**src/rtl/ddr_pkg.sv**
```systemverilog
// Shared DDR controller definitions: CAS request codes, the CAS scheduler
// state type, and the read/write turnaround window used by several blocks.
package ddr_pkg;

    localparam int unsigned TW_W = 16;

    // Bit 2 of a request code marks a write.
    typedef enum logic [2:0] {
        RD_R  = 3'b001,
        RDA_R = 3'b011,
        WR_R  = 3'b101,
        WRA_R = 3'b111
    } cas_code_e;

    typedef enum logic [1:0] {
        CAS_IDLE = 2'd0,
        CAS_WAIT = 2'd1,
        CAS_CMD  = 2'd2
    } cas_sched_fsm_type;

    function automatic logic is_write(input logic [2:0] code);
        return code[2];
    endfunction

    // Spacing needed when the bus turns around; results below 1 clamp to 1.
    function automatic logic [TW_W+1:0] turn_window(
        input logic            rd_to_wr,
        input logic            same_bg,
        input logic [TW_W-1:0] cl,
        input logic [TW_W-1:0] cwl,
        input logic [TW_W-1:0] al,
        input logic [TW_W-1:0] bl,
        input logic [TW_W-1:0] twtr_s,
        input logic [TW_W-1:0] twtr_l
    );
        logic signed [TW_W+1:0] w;
        logic        [TW_W+1:0] half_bl;
        half_bl = {3'b000, bl[TW_W-1:1]};
        if (rd_to_wr) begin
            w = $signed({2'b00, cl} - {2'b00, al} - {2'b00, cwl} + half_bl
                        + (TW_W+2)'(2));
        end else begin
            w = $signed({2'b00, cwl} + half_bl
                        + {2'b00, (same_bg ? twtr_l : twtr_s)});
        end
        if (w[TW_W+1] || (w == '0)) begin
            return (TW_W+2)'(1);
        end
        return w;
    endfunction

endpackage

```
**src/rtl/cas_req_fifo.sv**
```systemverilog
// In-order request FIFO; exposes head, the entry behind it and both pointers
// so the owner can keep per-slot side state alongside the entries.
module cas_req_fifo
    import ddr_pkg::*;
#(
    parameter  int unsigned DEPTH = 8,
    parameter  int unsigned W     = 5,
    localparam int unsigned AW    = $clog2(DEPTH)
) (
    input  logic          clk_i,
    input  logic          rst_ni,
    input  logic          push_i,
    input  logic          pop_i,
    input  logic [W-1:0]  wdata_i,
    output logic [W-1:0]  head_o,
    output logic [W-1:0]  next_o,
    output logic          full_o,
    output logic          empty_o,
    output logic [AW:0]   cnt_o,
    output logic [AW-1:0] rd_ptr_o,
    output logic [AW-1:0] wr_ptr_o
);

    localparam logic [AW:0] FULL_CNT = (AW+1)'(DEPTH);

    logic [W-1:0]  mem_q [DEPTH];
    logic [AW-1:0] rd_q, rd_d, wr_q, wr_d;
    logic [AW:0]   cnt_q, cnt_d;
    logic          do_push, do_pop;

    // A full FIFO still accepts a push when the head leaves in the same cycle.
    assign do_pop  = pop_i && (cnt_q != '0);
    assign do_push = push_i && ((cnt_q != FULL_CNT) || do_pop);

    always_comb begin
        rd_d  = rd_q;
        wr_d  = wr_q;
        cnt_d = cnt_q;
        if (do_pop)  rd_d = rd_q + AW'(1);
        if (do_push) wr_d = wr_q + AW'(1);
        case ({do_push, do_pop})
            2'b10:   cnt_d = cnt_q + (AW+1)'(1);
            2'b01:   cnt_d = cnt_q - (AW+1)'(1);
            default: cnt_d = cnt_q;
        endcase
    end

    always_ff @(posedge clk_i or negedge rst_ni) begin
        if (!rst_ni) begin
            rd_q  <= '0;
            wr_q  <= '0;
            cnt_q <= '0;
        end else begin
            rd_q  <= rd_d;
            wr_q  <= wr_d;
            cnt_q <= cnt_d;
        end
    end

    always_ff @(posedge clk_i) begin
        if (do_push) mem_q[wr_q] <= wdata_i;
    end

    assign head_o   = mem_q[rd_q];
    assign next_o   = mem_q[rd_q + AW'(1)];
    assign full_o   = (cnt_q == FULL_CNT);
    assign empty_o  = (cnt_q == '0);
    assign cnt_o    = cnt_q;
    assign rd_ptr_o = rd_q;
    assign wr_ptr_o = wr_q;

endmodule

```
**src/rtl/ctrl_cas_sched.sv**
```systemverilog
// CAS scheduler: queues requests behind their ACT, waits out tRCD per entry,
// and spaces CAS commands by the CCD window and read/write turnaround.
module ctrl_cas_sched
    import ddr_pkg::*;
#(
    parameter  int unsigned DEPTH  = 8,
    parameter  int unsigned NUM_BG = 4,
    parameter  int unsigned CNT_W  = 8,
    localparam int unsigned BG_W   = $clog2(NUM_BG)
) (
    input  logic             CK_t,
    input  logic             reset_n,
    input  logic             act_rdy,
    input  logic [2:0]       act_rw,
    input  logic [BG_W-1:0]  act_bg,
    input  logic [CNT_W-1:0] tRCD,
    input  logic [CNT_W-1:0] tCCD_S,
    input  logic [CNT_W-1:0] tCCD_L,
    input  logic [CNT_W-1:0] tWTR_S,
    input  logic [CNT_W-1:0] tWTR_L,
    input  logic [CNT_W-1:0] CL,
    input  logic [CNT_W-1:0] CWL,
    input  logic [CNT_W-1:0] AL,
    input  logic [CNT_W-1:0] BL,
    output logic             cas_rdy,
    output logic [2:0]       cas_req,
    output logic [BG_W-1:0]  cas_bg,
    output logic             cas_idle,
    output logic             q_full,
    output logic             overflow
);

    localparam int unsigned    AW      = $clog2(DEPTH);
    localparam int unsigned    EW      = 3 + BG_W;
    localparam logic [CNT_W-1:0] CNT_MAX = '1;

    function automatic logic [CNT_W-1:0] dec_sat(input logic [CNT_W-1:0] v);
        return (v == '0) ? '0 : v - CNT_W'(1);
    endfunction

    function automatic logic [CNT_W-1:0] sat_cnt(input logic [TW_W+1:0] v);
        if (v > (TW_W+2)'(CNT_MAX)) return CNT_MAX;
        return v[CNT_W-1:0];
    endfunction

    cas_sched_fsm_type state_q, state_d;

    logic [CNT_W-1:0] rcd_q [DEPTH];
    logic [CNT_W-1:0] rcd_d [DEPTH];
    logic [CNT_W-1:0] gap_q, gap_d, turn_q, turn_d;
    logic [2:0]       cas_req_q, cas_req_d;
    logic [BG_W-1:0]  cas_bg_q, cas_bg_d;
    logic             last_wr_q, last_wr_d;
    logic [BG_W-1:0]  last_bg_q, last_bg_d;
    logic             last_vld_q, last_vld_d;
    logic             pend_q, pend_d;
    logic             ovf_q, ovf_d;

    logic [EW-1:0]    head, nxt;
    logic [2:0]       head_code, nxt_code, cand_code;
    logic [BG_W-1:0]  head_bg, nxt_bg, cand_bg, ref_bg;
    logic             ref_wr, dir_chg;
    logic             full, empty, push_ok, pop, eligible, multi;
    logic [AW:0]      cnt;
    logic [AW-1:0]    rd_ptr, wr_ptr;
    logic [TW_W+1:0]  win;
    logic [CNT_W-1:0] turn_load;

    cas_req_fifo #(
        .DEPTH (DEPTH),
        .W     (EW)
    ) u_fifo (
        .clk_i    (CK_t),
        .rst_ni   (reset_n),
        .push_i   (act_rdy),
        .pop_i    (pop),
        .wdata_i  ({act_rw, act_bg}),
        .head_o   (head),
        .next_o   (nxt),
        .full_o   (full),
        .empty_o  (empty),
        .cnt_o    (cnt),
        .rd_ptr_o (rd_ptr),
        .wr_ptr_o (wr_ptr)
    );

    assign head_code = head[EW-1 -: 3];
    assign head_bg   = head[BG_W-1:0];
    assign nxt_code  = nxt[EW-1 -: 3];
    assign nxt_bg    = nxt[BG_W-1:0];
    assign multi     = (cnt != (AW+1)'(1));
    assign push_ok   = act_rdy && (!full || pop);

    // A pending turnaround check blocks issue until the late head is classified.
    assign eligible = !empty && (rcd_q[rd_ptr] == '0) && (gap_q == '0)
                      && (turn_q == '0) && !pend_q;

    always_comb begin
        for (int i = 0; i < DEPTH; i++) rcd_d[i] = dec_sat(rcd_q[i]);
        if (push_ok) rcd_d[wr_ptr] = dec_sat(tRCD);
    end

    always_comb begin
        state_d    = state_q;
        pop        = 1'b0;
        gap_d      = dec_sat(gap_q);
        turn_d     = dec_sat(turn_q);
        cas_req_d  = cas_req_q;
        cas_bg_d   = cas_bg_q;
        last_wr_d  = last_wr_q;
        last_bg_d  = last_bg_q;
        last_vld_d = last_vld_q;
        pend_d     = pend_q;
        ovf_d      = ovf_q;

        case (state_q)
            CAS_IDLE: begin
                last_vld_d = 1'b0;
                pend_d     = 1'b0;
                if (act_rdy) state_d = CAS_WAIT;
            end
            CAS_WAIT: begin
                if (eligible) begin
                    state_d = CAS_CMD;
                    pop     = 1'b1;
                end
            end
            CAS_CMD: begin
                state_d = (!empty || act_rdy) ? CAS_WAIT : CAS_IDLE;
            end
            default: state_d = CAS_IDLE;
        endcase

        if (act_rdy && full && !pop) ovf_d = 1'b1;

        // At a pop the entry behind the head is compared with the head itself;
        // otherwise a late-arriving head is compared with the last issued CAS.
        cand_code = pop ? nxt_code : head_code;
        cand_bg   = pop ? nxt_bg : head_bg;
        ref_wr    = pop ? is_write(head_code) : last_wr_q;
        ref_bg    = pop ? head_bg : last_bg_q;
        dir_chg   = (is_write(cand_code) != ref_wr);
        win       = turn_window(!ref_wr, (cand_bg == ref_bg),
                                TW_W'(CL), TW_W'(CWL), TW_W'(AL), TW_W'(BL),
                                TW_W'(tWTR_S), TW_W'(tWTR_L));
        turn_load = sat_cnt(win - (TW_W+2)'(1));

        if (pop) begin
            cas_req_d  = head_code;
            cas_bg_d   = head_bg;
            last_wr_d  = is_write(head_code);
            last_bg_d  = head_bg;
            last_vld_d = 1'b1;
            gap_d      = dec_sat((!multi || (nxt_bg == head_bg)) ? tCCD_L : tCCD_S);
            pend_d     = !multi;
            if (multi && dir_chg) turn_d = turn_load;
        end else if (pend_q && !empty && (state_q != CAS_IDLE)) begin
            pend_d = 1'b0;
            if (last_vld_q && dir_chg) turn_d = turn_load;
        end
    end

    always_ff @(posedge CK_t or negedge reset_n) begin
        if (!reset_n) begin
            state_q    <= CAS_IDLE;
            gap_q      <= '0;
            turn_q     <= '0;
            cas_req_q  <= '0;
            cas_bg_q   <= '0;
            last_wr_q  <= 1'b0;
            last_bg_q  <= '0;
            last_vld_q <= 1'b0;
            pend_q     <= 1'b0;
            ovf_q      <= 1'b0;
            for (int i = 0; i < DEPTH; i++) rcd_q[i] <= '0;
        end else begin
            state_q    <= state_d;
            gap_q      <= gap_d;
            turn_q     <= turn_d;
            cas_req_q  <= cas_req_d;
            cas_bg_q   <= cas_bg_d;
            last_wr_q  <= last_wr_d;
            last_bg_q  <= last_bg_d;
            last_vld_q <= last_vld_d;
            pend_q     <= pend_d;
            ovf_q      <= ovf_d;
            for (int i = 0; i < DEPTH; i++) rcd_q[i] <= rcd_d[i];
        end
    end

    assign cas_rdy  = (state_q == CAS_CMD);
    assign cas_req  = cas_req_q;
    assign cas_bg   = cas_bg_q;
    assign cas_idle = (state_q == CAS_IDLE) && empty;
    assign q_full   = full;
    assign overflow = ovf_q;

endmodule

```
**config.mk**
```make
export PLATFORM = asap7
export DESIGN_NAME = ctrl_cas_sched
export DESIGN_NICKNAME = d
export VERILOG_FILES = /design/src/rtl/ddr_pkg.sv /design/src/rtl/cas_req_fifo.sv /design/src/rtl/ctrl_cas_sched.sv
export SDC_FILE = /design/constraint.sdc
export NUM_CORES = 1
export LEC_CHECK = 0
export ABC_CLOCK_PERIOD_IN_PS = 3250
export BUFFER_PORTS_ARGS = -buffer_cell BUFx2_ASAP7_75t_R
export CAP_MARGIN = 20
export CORE_ASPECT_RATIO = 1.25
export CORE_UTILIZATION = 66
export CORNER = TC
export DETAILED_ROUTE_END_ITERATION = 10
export PLACE_DENSITY = 0.88
export SYNTH_ARGS = -nofsm -noshare
export SYNTH_HDL_FRONTEND = slang
export SYNTH_SLANG_ARGS = --single-unit
```
**constraint.sdc**
```tcl
# times in ps, capacitances in fF
create_clock -name CK_t -period 3250 [get_ports CK_t]
set_clock_uncertainty 20 [all_clocks]
set_input_delay 487.5 -clock CK_t [delete_from_list [all_inputs] [get_ports CK_t]]
set_output_delay 487.5 -clock CK_t [all_outputs]
set_load 2 [all_outputs]
```
Yosys cells after proc, flatten, opt, wreduce, memory -nomap -nowiden
Memory sizes are Yosys's and may differ from the RTL's.
Cells that the tools add are included.

word-level totals
  latch bits = 0
  output and inout bits = 9
  flip-flop bits (word level) = 103
  word-level logic and storage cells = 160
  ROM bits = 0
  input port bits = 80
  memories = 1
  bits in writable memories = 40

cells by class
  div/mod/pow operators = 0
  shift operators = 0
  multiplexer cells = 50
  bitwise operators = 2
  reductions and logical operators = 47
  magnitude comparators = 4
  multiply operators = 0
  add/subtract/negate cells = 23
  equality and inequality tests = 12

memories
  memory        depth  bits a word  rd ports  clocked after Yosys merged registers in  wr ports  RTL line            source
  u_fifo.mem_q  8      5            2         0                                        1         cas_req_fifo.sv:26  logic [W-1:0] mem_q [DEPTH];

operators by type and width
  operator                                                         count
  two-way mux 8 bit                                                24
  zero test 8 bit                                                  13
  subtractor 8 x 1 -> 8 bit (second input constant)                12
  bitwise mux 64 bit                                               1
  two-way mux 64 bit                                               1
  two-way mux 18 bit                                               3
  binary-select mux 8 bit (select 3 bit)                           1
  demux 8 bit (select 3 bit)                                       1
  greater-than comparator 18 x 8 -> 1 bit (second input constant)  1
  zero test 18 bit                                                 1
  subtractor 18 x 1 -> 18 bit (second input constant)              1
  logical AND 1 bit                                                15
  adder 11 x 3 -> 12 bit (second input constant)                   1
  two-way mux 1 bit                                                12
  adder 10 x 8 -> 11 bit                                           1
  adder 9 x 8 -> 10 bit                                            1
  subtractor 9 x 9 -> 10 bit                                       1
  adder 8 x 7 -> 9 bit                                             1
  subtractor 8 x 8 -> 9 bit                                        1
  greater-or-equal comparator 4 bit (second input constant)        2
  two-way mux 2 bit                                                4
  inverter 3 -> 4 bit                                              2
  case mux 4 bit (2 select lines)                                  1
  adder 3 x 1 -> 3 bit (second input constant)                     2
  21 further kinds                                                 35

Depth between registers and ports, before layout
Gate-level depths: netlist of the first run.

  word-level depth = 27
  depth in mapped cells = 34
  gate-level depth less buffers = 29

Hierarchy
A second synthesis of the first run with hierarchy kept.

unflattened totals
  cell total of the unflattened synthesis = 1,241
  area total of the unflattened synthesis = 160.847 um^2

by module, submodules not included
  module          cells an instance  instances  area an instance (um^2)  sequential area each (um^2)
  ctrl_cas_sched  882                1          116.523                  35.254
  cas_req_fifo    359                1          44.323                   15.455

Worst setup path before layout of the first run
No wires, ideal clock.

  kind = input to register
  from = input port CL[0]
  to = register turn_q[7]
  data arrival time = 1,166.4 ps
  buffers on the path = 0
  setup slack = 2,038.7 ps
  setup time = 24.9 ps
  data required time = 3,205.1 ps
  stages = 24
  cells stage by stage = INVx1 > NAND2x1 > INVx1 > FAx1 > XNOR2x2 > XNOR2x2 > FAx1 > OA21x2 > INVx1 > AND2x2 > FAx1 > INVx1 > AND5x1 > OA21x2 > AO21x1 > AO22x1 > XNOR2x2 > XNOR2x2 > AO32x1 > OR3x1 > OR3x1 > AO221x2 > AO33x2 > AOI21x1

on the way
  cells in the longest elaborated chain, start to end = 16
  elaborated cells on any way between the ends = 17
  classes of those cells = 5 x add/sub; 1 x order compare; 9 x mux; 2 x reduce/logical

RTL lines
  what                                     RTL line               source
  from (decl)                              ctrl_cas_sched.sv:21   input logic [CNT_W-1:0] CL,
  subtractor 8 x 8 -> 9 bit (*)            ddr_pkg.sv:40          w = $signed({2'b00, cl} - {2'b00, al} - {2'b00, cwl} + half_bl
  subtractor 9 x 9 -> 10 bit (*)           ddr_pkg.sv:40
  adder 10 x 8 -> 11 bit (*)               ddr_pkg.sv:40
  adder 11 x 3 -> 12 bit (*)               ddr_pkg.sv:41          + (TW_W+2)'(2));
  two-way mux 18 bit (*)                   ddr_pkg.sv:39          if (rd_to_wr) begin
  zero test 18 bit                         ddr_pkg.sv:46          if (w[TW_W+1] || (w == '0)) begin
  logical OR 1 bit                         ddr_pkg.sv:46
  two-way mux 1 bit                        ddr_pkg.sv:46
  two-way mux 18 bit (*)                   ddr_pkg.sv:49          return w;
  subtractor 18 x 1 -> 18 bit (*)          ctrl_cas_sched.sv:146  turn_load = sat_cnt(win - (TW_W+2)'(1));
  greater-than comparator 18 x 8 -> 1 bit  ctrl_cas_sched.sv:42   if (v > (TW_W+2)'(CNT_MAX)) return CNT_MAX;
  two-way mux 1 bit                        ctrl_cas_sched.sv:42
  two-way mux 8 bit (*)                    ctrl_cas_sched.sv:43   return v[CNT_W-1:0];
  two-way mux 8 bit                        ctrl_cas_sched.sv:159  if (last_vld_q && dir_chg) turn_d = turn_load;
  two-way mux 8 bit                        ctrl_cas_sched.sv:157  end else if (pend_q && !empty && (state_q != CAS_IDLE)) begin
  two-way mux 8 bit (*)                    ctrl_cas_sched.sv:148  if (pop) begin
  net turn_d[7]                            ctrl_cas_sched.sv:50   logic [CNT_W-1:0] gap_q, gap_d, turn_q, turn_d;
  to (signal assigned)                     ctrl_cas_sched.sv:179  turn_q <= turn_d;
  to (decl)                                ctrl_cas_sched.sv:50

Mark *: on every way through the listed nets, which the timed path passes. The rest lies on a longest branch.
A chain may end at the register's enable or synchronous reset.

Worst setup path after layout of the first run
  from = register u_fifo.rd_q[0] (netlist: u_fifo.rd_ptr_o[0])
  to = register turn_q[7]

on the way
  cells in the longest elaborated chain, start to end = 27
  elaborated cells on any way between the ends = 36
  classes of those cells = 3 x add/sub; 1 x order compare; 2 x eq/ne; 19 x mux; 1 x bitwise; 9 x reduce/logical; 1 x memory

RTL lines
  what                                                  RTL line               source
  from (decl)                                           cas_req_fifo.sv:27     logic [AW-1:0] rd_q, rd_d, wr_q, wr_d;
  from (signal assigned)                                cas_req_fifo.sv:54     rd_q <= rd_d;
  inverter 3 -> 4 bit (implied by the code)             ctrl_cas_sched.sv:95   assign eligible = !empty && (rcd_q[rd_ptr] == '0) && (gap_q == '0)
  binary-select mux 8 bit (select 3 bit)                ctrl_cas_sched.sv:95
  two-way mux 8 bit (implied by the code) (2 in a row)  ctrl_cas_sched.sv:95
  zero test 8 bit                                       ctrl_cas_sched.sv:95
  logical AND 1 bit (2 in a row)                        ctrl_cas_sched.sv:95
  logical AND 1 bit (2 in a row)                        ctrl_cas_sched.sv:96   && (turn_q == '0) && !pend_q;
  two-way mux 1 bit                                     ctrl_cas_sched.sv:123  if (eligible) begin
  two-way mux 1 bit                                     ctrl_cas_sched.sv:116  case (state_q)
  [9 not listed]                                        --
  subtractor 18 x 1 -> 18 bit                           ctrl_cas_sched.sv:146
  greater-than comparator 18 x 8 -> 1 bit               ctrl_cas_sched.sv:42
  two-way mux 1 bit                                     ctrl_cas_sched.sv:42
  two-way mux 8 bit                                     ctrl_cas_sched.sv:43
  two-way mux 8 bit                                     ctrl_cas_sched.sv:159
  two-way mux 8 bit                                     ctrl_cas_sched.sv:157
  two-way mux 8 bit (*)                                 ctrl_cas_sched.sv:148
  net turn_d[7]                                         ctrl_cas_sched.sv:50

Mark *: on every way through the listed nets, which the timed path passes. The rest lies on a longest branch. The select of a mux whose other input is x is not followed.

==> results of run 1 <==
-- layer usage --
| layer | vias to the layer above | share of wire (%) | GRT usage [%] |
|---|---|---|---|
| M7 | - | 0 | 0.01871 |
| M4 | 93 | 10 | 2.374 |
| M2 | 6411 | 31 | 26.70 |
| M1 | 4457 | - | - |
| M3 | 785 | 55 | 28.84 |
| M5 | 0 | 2.8 | 2.888 |
| M6 | 0 | 0 | 0 |
-- state kept, by name, indices dropped and copies added (netlist names) --
signal / count
cas_bg: 2
u_fifo.rd_ptr_o: 3
pend_q: 1
cas_req: 3
state_q: 2
u_fifo.wr_ptr_o: 3
u_fifo.cnt_o: 4
turn_q: 8
last_vld_q: 1
last_wr_q: 1
last_bg_q: 2
gap_q: 8
rcd_q: 64
overflow: 1
u_fifo.mem_q: 40
-- report_power, final --
part | leakage [nW] | total [mW] | internal [mW] | switching, mW
registers | 26.6 | 0.105 | 0.0818 | 0.0231
clock network | 8.57 | 0.0566 | 0.0307 | 0.0258
logic | 94.4 | 0.189 | 0.106 | 0.0834
total | 130 | 0.351 | 0.218 | 0.132
-- logic make-up after synthesis --
logic type / share of synthesized area, %
xor gates and xnor gates: 8.639
DFF: 32.14
and+or+nand+nor: 24.42
other: 0.02772
AOI/OAI and AO/OA: 25.51
adders and majority gates: 3.566
buffers and inverters: 5.701
-- cell type report --
class / instances / area [µm²] / area share, %
clock buffer: 19 / 4.243 / 2.415
clock inverter: 13 / 2.901 / 1.652
inverter: 115 / 5.045 / 2.872
multi-input combinational: 901 / 98.05 / 55.82
sequential: 143 / 50.71 / 28.87
tap: 126 / 3.674 / 2.092
tie: 103 / 4.505 / 2.565
timing repair buffer: 89 / 6.532 / 3.718
-- worst max-delay path: cells and delay by family, from the launching register on --
kind	cells	cell delay (ps)
flops	1	57
simple gates	8	315
xor+xnor	1	33
compound gates	9	341
fa+ha+maj	6	235
buf+inv	5	254
-- cell usage in the layout, fill, tap and decap left out, types with 18 or more instances in the layout --
| cell type | instances |
|---|---|
| AND2x2 | 67 |
| AND3x1 | 75 |
| AND4x1 | 27 |
| AO21x1 | 142 |
| AOI21x1 | 41 |
| BUFx2 | 86 |
| DFFASRHQNx1 | 103 |
| DFFHQNx1 | 40 |
| INVx1 | 114 |
| MAJx2 | 18 |
| NAND2x1 | 55 |
| NOR2x1 | 55 |
| OA211x2 | 46 |
| OA21x2 | 83 |
| OR2x2 | 23 |
| OR3x1 | 54 |
| TIEHIx1 | 103 |
| XNOR2x2 | 71 |
-- how the worst max path moves through the flow --
stage	endpoint	cells past startpoint
after global placement	turn_q[7]	29
after detailed placement	turn_q[7]	29
final	turn_q[7]	29
after global routing	turn_q[7]	29
after floorplan	turn_q[7]	24
after CTS	turn_q[7]	29
-- per-stage QoR --
stage / instance area, µm² / power, mW / instances / hold WS, ps / worst slack [ps]
floorplan: 162.3 / 0.2763 / 1314 / 34.88 / 2039
global placement: 168.5 / 0.2898 / 1477 / 37.30 / 1974
detailed placement: 168.5 / 0.2930 / 1477 / 38.08 / 1958
CTS: 175.7 / 0.3494 / 1509 / 37.58 / 1959
global route: 175.7 / 0.3613 / 1509 / 39.58 / 1913
finish: 175.7 / 0.3508 / 1509 / 36.62 / 1941
==> impl_metrics.ini, run 1 <==
[setup_path]
worstReg2RegStart = u_fifo.rd_ptr_o[0]
startpoint = u_fifo.rd_ptr_o[0]
start_kind = flop
crit_required_ps = 3295
worstPathArrival_ps = 1354
path_max_fanout = 49
cp-end-kind = flop
critical_path_class = reg2reg
r2r_slack_ps = 1941
critPathMaxStageDelay_ps = 121
reg2reg_to = turn_q[7]
ff2ff_path_depth = 29
cp_slowest_cell = INVx1

[synthesis]
ys.warnings.count = 1
ys_ff_latch = 143
yosysMostFrequentCell = AO21x1
synth.distinct_cells = 45
yosys.area.top_type = DFFASRHQNx1
async_flop_share_pct = 72.03
syn_area_per_cell_um2 = 0.1302
synth_top_cells_by_count = AO21x1 (142), INVx1 (114), DFFASRHQNx1 (103)
synth_top_flop_cell = DFFASRHQNx1
synth.yosys.seq_area_share_pct = 32.14
synth.cell_area_um2 = 157.8
synthCells = 1212
synthTopCellsByArea = DFFASRHQNx1 (25%), AO21x1 (7.9%), DFFHQNx1 (7.4%), XNOR2x2 (7.2%), OA21x2 (5.4%)
synth_top_area_share_pct = 24.74

[min_path]
hold_end = cas_req[2]
hp-class = reg2reg
min_path_cells = 1
holdCritStartpoint = cas_req[2]

[layout]
drive_gt1_share_pct = 33.48
finalNetCount = 1466
fill_cells = 1176
final_util_pct = 75.00
syn2layout_area_growth_pct = 11.32
n_antenna_cell = 0

[clock_tree]
clk_latency_ps = 87
clkSinkCount = 143
h-tree-depth = 4
clk_path_buf_depth = 2
cts_buffers = 17
postCtsSetupRepairBufs = 0
cts-hold-fix-buffers = 0
clk_pin_slew_worst_paths_ps = 17
cts_root_buf = BUFx4
cts_tree = built
ctsResizeCount = 0

[power_and_ir_drop]
leakagePower_nw = 129.7
power.density_nw_per_um2 = 1997
peakVddDrop_mv = 0.8327

[sta]
finalSetupTns_ps = 0
finalCritPeriodShare_pct = 40.27
finalHoldViolCount = 0
relSlewSlack_pct = 26.34
setup_viol = 0
drv_slew = 0
rsz0062_at_grt = false
timing.final.crit_period_ps = 1309
worst_pin_slew_ps = 235.7
max_freq_mhz = 764.0

[global_routing]
grt_util_all_layers_pct = 12.61
grt_max_degree = 69
grt_pass1_vias = 10910
overflow = 0
grt_first_pass_wirelength_um = 5065

[floorplan]
die_y_um = 19.29
fp-row-count = 63
fp.dieW_um = 15.83
die_area_um2 = 305.3
start_util_pct = 67.37
core_um2 = 234.2
io_pins = 89

[place]
dp_hpwl_um = 2309
port_buffers = 87
gp_congestion = 0.6002

[drt]
wl_per_cell_um = 2.084
routed_via_density = 7.784
firstDrtPassIters = 4
vias = 11750
wirelength_m2_um = 983
ant_nets = 0
wirelength_um = 3145
route.detailed.drc = 0
m3_length_um = 1745
drtIter0Drc = 407
wl_m4_um = 328

[status]
status = complete, no violations

[job]
maxCapViolCount = 0
Power figures use the tool's default switching activity.
==> inputs of run 2 (changes only) <==
ABC_CLOCK_PERIOD_IN_PS = 1373   (was 3250)
CORE_UTILIZATION = 62   (was 66)
PLACE_DENSITY = 0.84   (was 0.88)
clock period = 1373 ps   (was 3250 ps; I/O delays follow)
==> impl_metrics.ini, run 2 (same netlist as run 1, synthesis figures left out) <==
[clock_tree]
h-tree-depth = 4
ctsResizeCount = 0
clk_latency_ps = 87
cts_root_buf = BUFx4
clk_path_buf_depth = 2
postCtsSetupRepairBufs = 0
cts_buffers = 17
clk_pin_slew_worst_paths_ps = 18
cts-hold-fix-buffers = 0
cts_tree = built
clkSinkCount = 143

[setup_path]
ff2ff_path_depth = 28
start_kind = flop
critical_path_class = reg2reg
critPathMaxStageDelay_ps = 106
startpoint = u_fifo.rd_ptr_o[2]
worstReg2RegStart = u_fifo.rd_ptr_o[2]
cp-end-kind = flop
worstPathArrival_ps = 1269
crit_required_ps = 1417
cp_slowest_cell = DFFASRHQNx1
path_max_fanout = 14

[sta]
rsz0062_at_grt = false
max_freq_mhz = 816.5
timing.final.crit_period_ps = 1225
finalCritPeriodShare_pct = 89.20
relSlewSlack_pct = 34.42
setup_viol = 0
finalHoldViolCount = 0
drv_slew = 0
worst_pin_slew_ps = 209.9
finalSetupTns_ps = 0

[floorplan]
start_util_pct = 63.31
fp-row-count = 65
io_pins = 89
die_area_um2 = 322.7
fp.dieW_um = 16.27
die_y_um = 19.84
core_um2 = 249.2

[global_routing]
overflow = 0
grt_max_degree = 53
grt_first_pass_wirelength_um = 5076
grt_util_all_layers_pct = 12.02
grt_pass1_vias = 10830

[layout]
layout_common_cells = AO21x1 (142), INVx1 (114), DFFASRHQNx1 (103), TIEHIx1 (103), BUFx2 (86)
regMostFlops = rcd_q
largest_reg_flops = 64
final_util_pct = 70.21
syn2layout_area_growth_pct = 10.90
n_antenna_cell = 0
finalNetCount = 1468
finalInstanceArea_um2 = 175.0
drive_gt1_share_pct = 33.57
layout_commonest_cell = AO21x1
multi_input_area_um2 = 98.05
reg_top3 = rcd_q: 64 flops, u_fifo.mem_q: 40 flops
register_area_um2 = 50.71
fill_cells = 1343

[place]
gp_congestion = 0.5794
port_buffers = 87
place_area_um2 = 168.8
dp_hpwl_um = 2385

[min_path]
holdCritStartpoint = cas_req[2]
min_path_cells = 1
hp-class = reg2reg

[drt]
drtIter0Drc = 347
wl_m4_um = 278
m3_length_um = 1763
route.detailed.drc = 0
firstDrtPassIters = 4
routed_via_density = 7.683
wl_per_cell_um = 2.101
wirelength_m2_um = 1039
top_layer = M5
vias = 11640
ant_nets = 0
wirelength_um = 3183

[power_and_ir_drop]
peakVddDrop_mv = 1.432
leakagePower_nw = 129.2
power.density_nw_per_um2 = 4682

[job]
maxCapViolCount = 0

[status]
status = complete, no violations
## run 2: changes by cell type in the layout (fill, tap and decap cells not counted)
cell          previous run  this run
INVx5                    2         4
INVx6                    3         1
CKINVDCx10               1         0
BUFx3                    3         5
INVx4                    0         1
INVx8                    0         1
BUFx4f                   0         1
CKINVDCx5p33             3         1
CKINVDCx6p67             0         3
BUFx24                   2         1
CKINVDCx8                3         0
INVx3                    1         2
## run 2: area by class of cell
cell class	instances	area share (%)
clock buffer	19	2.241
tap	130	2.166
tie	103	2.574
multi-input combinational	901	56.03
clock inverter	13	1.300
inverter	115	2.883
timing repair buffer	91	3.832
sequential	143	28.98
## run 2: final timing paths
check | end | slack [ps]
min | cas_req[2] | 37
max reg2reg | turn_q[7] | 148
max | turn_q[7] | 148
min in group asynchronous | gap_q[1] | 109
max in group asynchronous | rcd_q[0] | 1065
min reg2reg | cas_req[2] | 37
## run 2: power breakdown
part | total, mW | internal [mW] | switching, mW | leakage, nW
Sequential | 0.249 | 0.194 | 0.0549 | 26.6
Clock | 0.124 | 0.0658 | 0.0578 | 7.68
Combinational | 0.447 | 0.251 | 0.197 | 94.9
Total | 0.819 | 0.510 | 0.309 | 129
## run 2: critical path: cells and delay by family (launching register included)
family | cells | cell delay, ps
AND/OR/NAND/NOR | 9 | 354
AO/OA/AOI/OAI | 8 | 282
adder cells (fa/ha/maj) | 6 | 235
buffers and inverters | 4 | 158
flip-flops | 1 | 106
XOR/XNOR | 1 | 33
## run 2: through the flow
| stage | hold WS, ps | std cells | setup WS (ps) | total power [mW] |
|---|---|---|---|---|
| 6_report | 36.58 | 1515 | 148.3 | 0.8193 |
| 5_1_grt | 39.11 | 1515 | 115.8 | 0.8452 |
| 4_1_cts | 37.23 | 1515 | 164.3 | 0.8175 |
| 3_5_place_dp | 37.77 | 1483 | 166.0 | 0.6948 |
| 3_3_place_gp | 36.87 | 1483 | 180.7 | 0.6877 |
| 2_1_floorplan | 34.88 | 1314 | 311.0 | 0.6539 |
## run 2: metal layers
metal	track usage (%)	vias to the layer above
M1	-	4460
M2	24.84	6402
M3	27.73	687
M4	2.165	91
M5	3.048	0
M6	0	0
M7	0	-
==> inputs of run 3 (changes only) <==
ABC_AREA = 1   (was unset)
BUFFER_PORTS_ARGS = -buffer_cell BUFx4_ASAP7_75t_R   (was -buffer_cell BUFx2_ASAP7_75t_R)
PLACE_DENSITY = 0.83   (was 0.84)
==> impl_metrics.ini, run 3 <==
[synthesis]
synth_top_cells_by_count = INVx1 (181), NOR2x1 (145), AO21x1 (140)
synthTopCellsByArea = DFFASRHQNx1 (24%), OAI21x1 (8.2%), NOR2x1 (7.8%), AO21x1 (7.5%), DFFHQNx1 (7.2%)
syn_area_per_cell_um2 = 0.1261
synth_top_area_share_pct = 23.96
synthCells = 1292
yosysMostFrequentCell = INVx1
yosys.area.top_type = DFFASRHQNx1
synth.cell_area_um2 = 163.0
synth.yosys.seq_area_share_pct = 31.12
synth_top_flop_cell = DFFASRHQNx1
async_flop_share_pct = 72.03
synth.distinct_cells = 47
ys.warnings.count = 1
ys_ff_latch = 143

[clock_tree]
h-tree-depth = 4
cts_root_buf = BUFx4
clk_path_buf_depth = 2
cts_buffers = 17
ctsResizeCount = 0
clkSinkCount = 143
postCtsSetupRepairBufs = 0
clk_pin_slew_worst_paths_ps = 16
cts_tree = built
clk_latency_ps = 86
cts-hold-fix-buffers = 0

[sta]
relSlewSlack_pct = 31.43
finalSetupTns_ps = 0
finalHoldViolCount = 0
drv_slew = 0
worst_pin_slew_ps = 219.4
setup_viol = 0
finalCritPeriodShare_pct = 78.55
timing.final.crit_period_ps = 1078
rsz0062_at_grt = false
max_freq_mhz = 927.2

[layout]
largest_reg_flops = 64
stdcell_count = 1623
layout_common_cells = INVx1 (181), NOR2x1 (145), AO21x1 (140)
fill_cells = 1362
final_util_pct = 71.03
reg_top3 = rcd_q: 64 flops, u_fifo.mem_q: 40 flops
finalNetCount = 1574
drive_gt1_share_pct = 23.34
regMostFlops = rcd_q
n_antenna_cell = 0
syn2layout_area_growth_pct = 12.41
layout_commonest_cell = INVx1

[place]
dp_hpwl_um = 2479
gp_congestion = 0.6020
port_buffers = 87
placed_cells = 1591

[power_and_ir_drop]
peakVddDrop_mv = 1.657
comb_power_share_pct = 57.0
switching_share_pct = 42.38
p_int_uw = 483.6
p_total_uw = 839.6
power.density_nw_per_um2 = 4583
p_seq_share_pct = 28.9
clockPowerShare_pct = 14.1
p_switching_uw = 355.8
leakagePower_nw = 135.8

[min_path]
min_path_cells = 1
holdCritStartpoint = cas_bg[0]
hp-class = reg2reg
hold_end = cas_bg[0]

[drt]
firstDrtPassIters = 4
wirelength_um = 3153
drtIter0Drc = 176
vias = 11470
ant_nets = 0
route.detailed.drc = 0
routed_via_density = 7.067
wl_per_cell_um = 1.943

[global_routing]
grt_max_degree = 68
grt_pass1_vias = 10930
grt_first_pass_wirelength_um = 5087
overflow = 0
grt_util_all_layers_pct = 11.76

[setup_path]
start_kind = flop
critPathMaxStageDelay_ps = 113
r2r_slack_ps = 295
reg2reg_to = turn_q[5]
crit_required_ps = 1419
path_max_fanout = 14
worstPathArrival_ps = 1124
critical_path_class = reg2reg
cp-end-kind = flop
path_buf_inv = 4
cp_slowest_cell = DFFASRHQNx1
ff2ff_path_depth = 33
critPathTopFamily = simple AND/OR/NAND/NOR gates
crit_top_cell = AOI21x1
worstReg2RegStart = u_fifo.rd_ptr_o[1]

[status]
status = complete, no violations

[floorplan]
die_y_um = 20.13
fp.dieW_um = 16.50
io_pins = 89
die_area_um2 = 332.1
fp-row-count = 66
core_um2 = 257.9
start_util_pct = 63.19

[job]
maxCapViolCount = 0
==> run 3: worst max-delay path by stage <==
stage,slack [ps],endpoint,start,cells past startpoint
after floorplan,471,turn_q[6],u_fifo.rd_ptr_o[1],37
after global placement,311,turn_q[5],u_fifo.rd_ptr_o[1],33
after detailed placement,303,turn_q[6],u_fifo.rd_ptr_o[1],33
after CTS,302,turn_q[5],u_fifo.rd_ptr_o[1],33
after global routing,253,turn_q[5],u_fifo.rd_ptr_o[1],33
final,295,turn_q[5],u_fifo.rd_ptr_o[1],33
==> run 3: kinds of logic (layout without fill, tap and decap cells) <==
family | after synthesis | after routing | synth area share, %
and+or+nand+nor | 463 | 463 | 27.45
other | 1 | 103 | 0.02684
buffers and inverters | 218 | 315 | 6.934
AOI/OAI and AO/OA | 373 | 373 | 24.81
adders and majority gates | 17 | 17 | 2.085
DFF | 143 | 143 | 31.12
xor gates and xnor gates | 77 | 77 | 7.578
==> run 3: stage by stage <==
stage               hold WS [ps]  setup WS, ps  instance area [µm²]
floorplan                  34.84         471.1                167.4
global placement           36.76         310.7                177.9
detailed placement         37.54         302.8                177.9
CTS                        37.04         302.0                183.2
global route               37.92         252.6                183.2
finish                     36.72         294.5                183.2
==> run 3: power by group through the flow <==
stage / Sequential (mW) / Combinational (mW) / Clock [mW]
after floorplan: 0.240 / 0.432 / 0
after global placement: 0.245 / 0.469 / 0
after detailed placement: 0.246 / 0.475 / 0
after CTS: 0.243 / 0.478 / 0.119
after global routing: 0.246 / 0.499 / 0.122
final: 0.243 / 0.478 / 0.119
==> run 3: per-layer routing <==
layer / track usage [%] / vias to the layer above / wire length, µm
M3: 27.28 / 626 / 1780
M2: 23.89 / 6269 / 1000
M5: 2.799 / 2 / 86
M7: 0 / - / 2
M4: 2.588 / 81 / 282
M1: - / 4489 / -
M6: 0 / 2 / 0
==> run 3: layout make-up <==
| type | count | area, µm² | area share [%] |
|---|---|---|---|
| Multi-Input combinational cell | 930 | 100.9 | 55.09 |
| Timing Repair Buffer | 89 | 9.054 | 4.943 |
| Sequential cell | 143 | 50.71 | 27.68 |
| Inverter | 194 | 8.835 | 4.823 |
| Tie cell | 103 | 4.505 | 2.459 |
| Tap cell | 132 | 3.849 | 2.101 |
| Clock buffer | 18 | 3.572 | 1.950 |
| Clock inverter | 14 | 1.750 | 0.9551 |
==> run 3: worst register-to-register path: cells and delay by family (launching register included) <==
kind | cells | stage delay (ps)
fa+ha+maj | 2 | 111
flops | 1 | 113
simple gates | 15 | 421
xor+xnor | 1 | 33
compound gates | 11 | 273
buf+inv | 4 | 91
